<file path="src/rtl/inflate_wr_dma_if.sv">
// rtl/inflate_wr_dma_if.sv - bus bundle for the inflate write-DMA stage
// Purpose: groups the APB register port, the halfword input stream, the
//   decoder end-of-stream flag, the AHB-Lite write master and the wr_done
//   pulse into one interface.
// Modports:
//   slave  - the DMA's view (APB/stream/HREADY in, PRDATA/AHB/wr_done out)
//   master - the environment's view (the mirror of slave)
// Signals:
//   PSEL, PENABLE, PWRITE, PADDR[31:0], PWDATA[31:0], PRDATA[31:0]  APB
//   data_in[15:0], data_in_vld, data_in_rdy                          halfword stream
//   src_done                                                         decoder finished
//   HADDR[31:0], HTRANS[1:0], HWRITE, HSIZE[2:0], HWDATA[31:0], HREADY  AHB-Lite
//   wr_done                                                          completion pulse
interface inflate_wr_dma_if;
  logic        PSEL;
  logic        PENABLE;
  logic        PWRITE;
  logic [31:0] PADDR;
  logic [31:0] PWDATA;
  logic [31:0] PRDATA;
  logic [15:0] data_in;
  logic        data_in_vld;
  logic        data_in_rdy;
  logic        src_done;
  logic [31:0] HADDR;
  logic [1:0]  HTRANS;
  logic        HWRITE;
  logic [2:0]  HSIZE;
  logic [31:0] HWDATA;
  logic        HREADY;
  logic        wr_done;

  modport slave (
    input  PSEL, PENABLE, PWRITE, PADDR, PWDATA,
    input  data_in, data_in_vld, src_done, HREADY,
    output PRDATA, data_in_rdy, HADDR, HTRANS, HWRITE, HSIZE, HWDATA, wr_done
  );

  modport master (
    output PSEL, PENABLE, PWRITE, PADDR, PWDATA,
    output data_in, data_in_vld, src_done, HREADY,
    input  PRDATA, data_in_rdy, HADDR, HTRANS, HWRITE, HSIZE, HWDATA, wr_done
  );
endinterface

</file>
<file path="src/rtl/inflate_wr_dma.sv">
// rtl/inflate_wr_dma.sv - write-DMA packing inflate halfwords into AHB-Lite writes
// Purpose: accepts 16-bit halfwords (low byte first) from the inflate output
//   FIFO, packs two per 32-bit word and writes each word to memory as a single
//   AHB-Lite NONSEQ write. A trailing odd halfword is written with HSIZE=half.
//   Configured and monitored over APB; pulses wr_done when the decoder's
//   end-of-stream has been written out.
// Ports:
//   clk    clock
//   rst_n  asynchronous active-low reset
//   bus    inflate_wr_dma_if.slave (APB, halfword stream, src_done, AHB-Lite, wr_done)
// Registers (PADDR[4:2]): 0 WRADDR, 1 CTRL, 2 STATUS, 3 WCNT, 4 LIMIT
// Optional feature: define INFLATE_WR_DMA_LIMIT_EN to enable the LIMIT register
//   and the overflow stop; otherwise LIMIT reads 0 and ovfl never sets.
module inflate_wr_dma #(
  parameter int CNT_W = 16
) (
  input logic             clk,
  input logic             rst_n,
  inflate_wr_dma_if.slave bus
);

  localparam logic [2:0] HSIZE_WORD = 3'b010;
  localparam logic [2:0] HSIZE_HALF = 3'b001;

  localparam logic [2:0] REG_WRADDR = 3'd0;
  localparam logic [2:0] REG_CTRL   = 3'd1;
  localparam logic [2:0] REG_STATUS = 3'd2;
  localparam logic [2:0] REG_WCNT   = 3'd3;
  localparam logic [2:0] REG_LIMIT  = 3'd4;

  typedef enum logic [2:0] {
    S_IDLE,
    S_FILL,
    S_ADDR,
    S_DATA,
    S_DONE
  } state_t;

  state_t           state_q, state_d;
  logic [31:0]      wraddr_q, wraddr_d;
  logic             start_q, start_d;
  logic             done_q, done_d;
  logic             ovfl_q, ovfl_d;
  logic [CNT_W-1:0] wcnt_q, wcnt_d;
  logic [31:0]      buf_q, buf_d;
  logic             half_q, half_d;     // lower lane holds a pending halfword
  logic [2:0]       size_q, size_d;
  logic             sds_q, sds_d;       // src_done seen during this job
  logic [31:0]      prdata_q, prdata_d;
  logic [31:0]      rdata;
  logic [CNT_W:0]   wsum;
  logic             apb_wr;
  logic [2:0]       reg_sel;
  logic [31:0]      limit_rd;
  logic             unused_paddr;

`ifdef INFLATE_WR_DMA_LIMIT_EN
  logic [CNT_W-1:0] limit_q, limit_d;
  assign limit_rd = 32'(limit_q);
`else
  assign limit_rd = 32'd0;
`endif

  assign apb_wr       = bus.PSEL & bus.PENABLE & bus.PWRITE;
  assign reg_sel      = bus.PADDR[4:2];
  assign unused_paddr = ^{bus.PADDR[31:5], bus.PADDR[1:0]};

  // One extra bit catches the carry so WCNT can saturate instead of wrapping.
  always_comb begin
    wsum = {1'b0, wcnt_q} + ((size_q == HSIZE_WORD) ? (CNT_W+1)'(4) : (CNT_W+1)'(2));
  end

  always_comb begin
    rdata = 32'd0;
    case (reg_sel)
      REG_WRADDR: rdata = wraddr_q;
      REG_CTRL:   rdata = {31'd0, start_q};
      REG_STATUS: rdata = {29'd0, ovfl_q, done_q, (state_q != S_IDLE)};
      REG_WCNT:   rdata = 32'(wcnt_q);
      REG_LIMIT:  rdata = limit_rd;
      default:    rdata = 32'd0;
    endcase
  end

  always_comb begin
    state_d  = state_q;
    wraddr_d = wraddr_q;
    start_d  = start_q;
    done_d   = done_q;
    ovfl_d   = ovfl_q;
    wcnt_d   = wcnt_q;
    buf_d    = buf_q;
    half_d   = half_q;
    size_d   = size_q;
    sds_d    = sds_q;
    prdata_d = prdata_q;
`ifdef INFLATE_WR_DMA_LIMIT_EN
    limit_d  = limit_q;
`endif

    // Read data is captured in the setup phase so PRDATA is stable in the access phase.
    if (bus.PSEL && !bus.PENABLE) begin
      prdata_d = rdata;
    end

    if (apb_wr) begin
      case (reg_sel)
        REG_WRADDR: wraddr_d = {bus.PWDATA[31:2], 2'b00};
        REG_CTRL:   start_d  = bus.PWDATA[0];
        REG_STATUS: begin
          if (bus.PWDATA[1]) done_d = 1'b0;
          if (bus.PWDATA[2]) ovfl_d = 1'b0;
        end
`ifdef INFLATE_WR_DMA_LIMIT_EN
        REG_LIMIT:  limit_d = bus.PWDATA[CNT_W-1:0];
`endif
        default: ;
      endcase
    end

    if (bus.src_done && state_q != S_IDLE) begin
      sds_d = 1'b1;
    end

    // Hardware updates below take priority over a coincident APB write.
    case (state_q)
      S_IDLE: begin
        if (start_q) begin
          state_d = S_FILL;
          wcnt_d  = '0;
          buf_d   = 32'd0;
          half_d  = 1'b0;
          size_d  = HSIZE_WORD;
          sds_d   = 1'b0;
        end
      end
      S_FILL: begin
        if (!start_q) begin
          state_d = S_IDLE;
          half_d  = 1'b0;
        end else if (bus.data_in_vld) begin
          if (half_q) begin
            buf_d[31:16] = bus.data_in;
            half_d       = 1'b0;
            size_d       = HSIZE_WORD;
            state_d      = S_ADDR;
          end else begin
            buf_d  = {16'd0, bus.data_in};
            half_d = 1'b1;
          end
        end else if (sds_q) begin
          if (half_q) begin
            half_d  = 1'b0;
            size_d  = HSIZE_HALF;
            state_d = S_ADDR;
          end else begin
            state_d = S_DONE;
          end
        end
      end
      S_ADDR: begin
        if (!start_q) begin
          state_d = S_IDLE;
        end else if (bus.HREADY) begin
          state_d = S_DATA;
        end
      end
      S_DATA: begin
        // An abort here still lets the write in flight complete.
        if (bus.HREADY) begin
          wraddr_d = wraddr_q + 32'd4;
          wcnt_d   = wsum[CNT_W] ? '1 : wsum[CNT_W-1:0];
          size_d   = HSIZE_WORD;
          if (!start_q) begin
            state_d = S_IDLE;
          end else begin
`ifdef INFLATE_WR_DMA_LIMIT_EN
            if (limit_q != '0 && wcnt_d >= limit_q) begin
              ovfl_d  = 1'b1;
              state_d = S_DONE;
            end else begin
              state_d = S_FILL;
            end
`else
            state_d = S_FILL;
`endif
          end
        end
      end
      S_DONE: begin
        done_d  = 1'b1;
        start_d = 1'b0;
        state_d = S_IDLE;
      end
      default: state_d = S_IDLE;
    endcase
  end

  always_ff @(posedge clk or negedge rst_n) begin
    if (!rst_n) begin
      state_q  <= S_IDLE;
      wraddr_q <= 32'd0;
      start_q  <= 1'b0;
      done_q   <= 1'b0;
      ovfl_q   <= 1'b0;
      wcnt_q   <= '0;
      buf_q    <= 32'd0;
      half_q   <= 1'b0;
      size_q   <= HSIZE_WORD;
      sds_q    <= 1'b0;
      prdata_q <= 32'd0;
    end else begin
      state_q  <= state_d;
      wraddr_q <= wraddr_d;
      start_q  <= start_d;
      done_q   <= done_d;
      ovfl_q   <= ovfl_d;
      wcnt_q   <= wcnt_d;
      buf_q    <= buf_d;
      half_q   <= half_d;
      size_q   <= size_d;
      sds_q    <= sds_d;
      prdata_q <= prdata_d;
    end
  end

`ifdef INFLATE_WR_DMA_LIMIT_EN
  always_ff @(posedge clk or negedge rst_n) begin
    if (!rst_n) begin
      limit_q <= '0;
    end else begin
      limit_q <= limit_d;
    end
  end
`endif

  // HADDR/HWDATA come straight from WRADDR and the pack buffer, so they are
  // stable for the whole address and data phase and zero while in reset.
  assign bus.HADDR       = wraddr_q;
  assign bus.HWDATA      = buf_q;
  assign bus.HSIZE       = size_q;
  assign bus.HTRANS      = (state_q == S_ADDR) ? 2'b10 : 2'b00;
  assign bus.HWRITE      = (state_q == S_ADDR);
  assign bus.data_in_rdy = (state_q == S_FILL) && start_q;
  assign bus.wr_done     = (state_q == S_DONE);
  assign bus.PRDATA      = prdata_q;

endmodule
</file>
<file path="src/flat_wrapper.sv">
// flat-port wrapper written by rule: the top's interface ports become plain ports
module inflate_wr_dma_flat 
#(
  parameter int CNT_W = 16
)
  (clk, rst_n, bus_PSEL, bus_PENABLE, bus_PWRITE, bus_PADDR, bus_PWDATA, bus_data_in, bus_data_in_vld, bus_src_done, bus_HREADY, bus_PRDATA, bus_data_in_rdy, bus_HADDR, bus_HTRANS, bus_HWRITE, bus_HSIZE, bus_HWDATA, bus_wr_done);
  inflate_wr_dma_if bus_i ();
  input logic clk;
  input logic rst_n;
  input wire logic [$bits(bus_i.PSEL)-1:0] bus_PSEL;
  input wire logic [$bits(bus_i.PENABLE)-1:0] bus_PENABLE;
  input wire logic [$bits(bus_i.PWRITE)-1:0] bus_PWRITE;
  input wire logic [$bits(bus_i.PADDR)-1:0] bus_PADDR;
  input wire logic [$bits(bus_i.PWDATA)-1:0] bus_PWDATA;
  input wire logic [$bits(bus_i.data_in)-1:0] bus_data_in;
  input wire logic [$bits(bus_i.data_in_vld)-1:0] bus_data_in_vld;
  input wire logic [$bits(bus_i.src_done)-1:0] bus_src_done;
  input wire logic [$bits(bus_i.HREADY)-1:0] bus_HREADY;
  output wire logic [$bits(bus_i.PRDATA)-1:0] bus_PRDATA;
  output wire logic [$bits(bus_i.data_in_rdy)-1:0] bus_data_in_rdy;
  output wire logic [$bits(bus_i.HADDR)-1:0] bus_HADDR;
  output wire logic [$bits(bus_i.HTRANS)-1:0] bus_HTRANS;
  output wire logic [$bits(bus_i.HWRITE)-1:0] bus_HWRITE;
  output wire logic [$bits(bus_i.HSIZE)-1:0] bus_HSIZE;
  output wire logic [$bits(bus_i.HWDATA)-1:0] bus_HWDATA;
  output wire logic [$bits(bus_i.wr_done)-1:0] bus_wr_done;
  assign bus_i.PSEL = bus_PSEL;
  assign bus_i.PENABLE = bus_PENABLE;
  assign bus_i.PWRITE = bus_PWRITE;
  assign bus_i.PADDR = bus_PADDR;
  assign bus_i.PWDATA = bus_PWDATA;
  assign bus_i.data_in = bus_data_in;
  assign bus_i.data_in_vld = bus_data_in_vld;
  assign bus_i.src_done = bus_src_done;
  assign bus_i.HREADY = bus_HREADY;
  assign bus_PRDATA = bus_i.PRDATA;
  assign bus_data_in_rdy = bus_i.data_in_rdy;
  assign bus_HADDR = bus_i.HADDR;
  assign bus_HTRANS = bus_i.HTRANS;
  assign bus_HWRITE = bus_i.HWRITE;
  assign bus_HSIZE = bus_i.HSIZE;
  assign bus_HWDATA = bus_i.HWDATA;
  assign bus_wr_done = bus_i.wr_done;
  inflate_wr_dma #(.CNT_W(CNT_W)) u_core (.clk(clk), .rst_n(rst_n), .bus(bus_i));
endmodule
</file>
<file path="config.mk">
export PLATFORM = asap7
export DESIGN_NAME = inflate_wr_dma_flat
export DESIGN_NICKNAME = d
export VERILOG_FILES = /design/src/rtl/inflate_wr_dma_if.sv /design/src/rtl/inflate_wr_dma.sv /design/src/flat_wrapper.sv
export SDC_FILE = /design/constraint.sdc
export NUM_CORES = 1
export LEC_CHECK = 0
export BUFFER_PORTS_ARGS = -buffer_cell BUFx2_ASAP7_75t_R
export CORE_UTILIZATION = 40
export CORNER = BC
export CTS_BUF_LIST = BUFx4_ASAP7_75t_R BUFx8_ASAP7_75t_R
export DETAILED_ROUTE_END_ITERATION = 8
export GPL_TIMING_DRIVEN = 0
export PLACE_DENSITY = 0.64
export SLEW_MARGIN = 0
export SYNTH_ARGS = -nofsm -noshare
export SYNTH_HDL_FRONTEND = slang
export SYNTH_SLANG_ARGS = --single-unit
</file>
<file path="constraint.sdc">
# times in ps, capacitances in fF
create_clock -name clk -period 670 [get_ports clk]
set_clock_uncertainty 20 [all_clocks]
set_input_delay 134 -clock clk [delete_from_list [all_inputs] [get_ports clk]]
set_output_delay 134 -clock clk [all_outputs]
set_load 1 [all_outputs]
</file>
==> results.txt <==
- Vertical die dimension: 17.33 µm
- The count of nets left with antenna violations once routing finished came out at 0.
* Pin count of the biggest net entering global routing: 50
- Routability-driven placement finished with a final weighted congestion of about 0.56.
* Yosys warnings: 1
- Before CTS, the worst setup slack after placement is between 300 and 400 ps.
* Hold path startpoint: u_core.bus.PRDATA[25]
- The critical path is of the reg -> out type.
- The setup check on the worst reg-to-reg path leaves a slack of about 380 ps.
* Number of endpoints failing setup at the final stage: 0
- Pin slew with the least headroom to its limit: approximately 83 ps
- Reg-to-reg endpoint: u_core.bus.HADDR[22]
* RSZ-0062 raised after global routing: false
* Fraction of post-synthesis cell area in the top cell type by area: roughly half
- After clock tree synthesis, the clock-pin slew on the worst setup and hold paths is between 10 and 15 ps.
- Clock latency at the later pin of the worst-skew pair: 59 ps
- Final worst-path cycle share: a little over half
- For the worst flop-to-flop path, the logic depth is 7.
- Sorting the synthesized cells by area gives the leading types as DFFASRHQNx1 (49%), INVx1 (5.8%), AO21x1 (5.4%).
* Top fanout value on the critical path: 10
* Iter 0 DRT Violations: 159
- Crit Reg-Reg Startpoint: u_core.bus.HADDR[4]
* Die Wd: ~17 µm
- Quantity of gates resized following cts: 0
- Number of max-capacitance violations reported: 0
- Worst EP arrival: 205 ps
- For the worst setup path, the data required time is between 500 and 600 ps.
* #FFs+latches synth: 121
- F_max: 2786 MHz
- For this design the static power due to leakage is between 50 and 60 nW.
- In the detailed route, the total length drawn on M3 is 1148 µm.
- Average via count per standard cell: roughly 7
- The total overflow left after global routing is 0.
* Total power divided by cell area: between 9000 and 10000 nW/µm²
* Routed length per placed instance: 2.146 µm
* Number of detailed-routing iterations run before antenna repair: 4
- Worst IR Drop VDD: around 2500 µV
* Count of pins over their slew limit: 0
- The min-delay analysis places its worst path in the category reg -> reg.
- The run finished with clean final reports.
* Most instantiated cells after synthesis: INVx1 (125), DFFASRHQNx1 (121), AO21x1 (58)
- CTS tree: built
* DP HPWL: about 1800 µm
- Total routing resource utilization after global routing: around a tenth
- H-tree level count: 4
* Commonest register cell after synthesis: DFFASRHQNx1
- Vias in the first global route: between 6000 and 7000
- Minimum period implied by the final worst setup slack: around 360 ps
* Final hold violations: 0
- In this run the post-CTS setup repair buffer count came out at 0.
- Averaged over all synthesized cells, the footprint is ~0.14 µm².
- Number of buffers created by CTS: 17
* Most frequent cell after synthesis: INVx1
* Global-route wire length before repair: between 3000 and 4000 µm
- Top Ports: 192
- Setup slack on the critical path of the routed design comes to approximately 310 ps.
- Overall via count from detail_route: 7702
* Post-route M2 wirelength: between 800 and 900 µm
- The longest clock path from root to sink contains 2 buffers.
- In this run the standard cell core region covers between 200 and 250 µm².
* Unique masters post-synth: 33
* Share of synthesized registers carrying an async set or reset: between 90% and 100%
* Initial core utilization: approximately two fifths
* Slew headroom: 73.96%
* Worst setup SP type: flop
- DR WL M4: between 200 and 300 µm
- Buffers placed on the I/O ports in this run total about 160.
- The floorplan step defined a die boundary enclosing 300.3 µm².
- Clk root buf: BUFx4
* Instance count of the mapped netlist: ~680
* Endpoint kind of the worst setup timing path: output pin
- Sequential-to-total area share from yosys stat: 48.80%
- Wire length reported by the detailed router: between 2000 and 2500 µm
- Sum of negative setup slack: 0 ps
- Endpoint of the worst hold-timing path: u_core.bus.PRDATA[25]
- Area added between synthesis and finish: 26.52%
- Post-synth design cell area: 94.00 µm²
* DRC errors left: 0
* Clock sink total: 121
- Share of cells above drive strength 1: 31.72%
* Hold-fix buffers at CTS: 0
- Biggest area consumer among synthesized cells: DFFASRHQNx1
* Num rows: 56
* Fin nets: roughly 1100
- Counting instances, the worst hold path has a depth of 1.
- Ant. Diodes: 0
## per-layer routing
metal	vias to the layer above	GRT usage, %	share of wire, %
M7	-	0	0
M1	2832	-	-
M3	508	18.78	49
M5	0	2.268	3.0
M6	0	0	0
M4	90	3.620	11
M2	4272	21.97	37
## logic make-up after synthesis
| logic type | Yosys count | synth area share, % |
|---|---|---|
| XOR/XNOR | 1 | 0.1861 |
| buffers and inverters | 164 | 8.919 |
| flip-flops | 121 | 48.80 |
| other | 2 | 0.09307 |
| AND/OR/NAND/NOR | 190 | 18.58 |
| AO/OA/AOI/OAI | 199 | 23.42 |
## cell usage in the layout (no fill, tap or decap), drive strengths merged
cell type | netlist | final
AND2 | 10 | 10
AND3 | 47 | 47
AND4 | 4 | 4
AND5 | 1 | 1
AO21 | 59 | 59
AO22 | 18 | 18
AO221 | 6 | 6
AO32 | 28 | 28
AOI21 | 22 | 22
AOI22 | 1 | 1
AOI221 | 1 | 1
BUF | 39 | 217
DFFASRHQN | 121 | 121
INV | 125 | 139
NAND2 | 18 | 18
NAND3 | 1 | 1
NOR2 | 18 | 18
NOR3 | 2 | 2
OA21 | 13 | 13
OA211 | 32 | 32
OA22 | 1 | 1
OAI21 | 14 | 14
OAI22 | 4 | 4
OR2 | 26 | 26
OR3 | 41 | 41
OR4 | 13 | 13
OR5 | 9 | 9
TIEHI | 1 | 121
TIELO | 1 | 2
XNOR2 | 1 | 1
## sequential cells by signal, indices dropped and copies added, names as in the netlist
signal,cells
u_core.state_q,3
u_core.bus.HSIZE,2
u_core.bus.PRDATA,32
u_core.sds_q,1
u_core.wcnt_q,16
u_core.bus.HWDATA,32
u_core.done_q,1
u_core.start_q,1
u_core.bus.HADDR,32
u_core.half_q,1
## through the flow
stage / hold slack, ps / instances / power (W) / area, µm² / util (%)
after floorplan: 16.88 / 798 / 0.0007089 / 99.29 / -
after global placement: 17.97 / 1069 / 0.0008518 / 114.1 / 49.40
after detailed placement: 18.26 / 1071 / 0.0008540 / 114.8 / 49.68
after CTS: 18.49 / 1102 / 0.001100 / 118.9 / 51.47
after global routing: 19.74 / 1102 / 0.001136 / 118.9 / 51.47
final: 18.40 / 1102 / 0.001095 / 118.9 / 51.47
## critical path: stages (launching register included)
cell	delay, ps
DFFASRHQNx1	47
BUFx2	29
NAND2x1	18
NOR2x1	14
AND2x2	21
BUFx2	16
## report_power, final
part | switching [W] | internal (W) | total (W)
Combinational | 0.000237 | 0.000215 | 0.000453
Clock | 0.000123 | 0.000124 | 0.000247
Sequential | 0.0000660 | 0.000329 | 0.000395
Total | 0.000426 | 0.000669 | 0.00110
## worst max-delay path by stage
stage	from	depth (start not counted)	slack, ps	to
finish	u_core.state_q[1]	5	311	bus_data_in_rdy
global route	u_core.state_q[1]	5	302	bus_data_in_rdy
CTS	u_core.state_q[1]	5	311	bus_data_in_rdy
detailed placement	bus_HREADY	8	302	u_core.bus.HADDR[2]
global placement	rst_n	1	293	u_core.bus.HSIZE[1]
floorplan	bus_PSEL	8	339	u_core.bus.HADDR[2]
## final cells by class
| cell class | count | area, µm² |
|---|---|---|
| inverter | 125 | 5.468 |
| tie | 123 | 5.380 |
| timing repair buffer | 161 | 12.25 |
| clock buffer | 17 | 2.901 |
| buffer | 39 | 2.916 |
| multi-input combinational | 390 | 39.66 |
| sequential | 121 | 45.87 |
| tap | 112 | 3.266 |
| clock inverter | 14 | 1.225 |
| fill | 1330 | 112.1 |
Power figures use the tool's default switching activity.
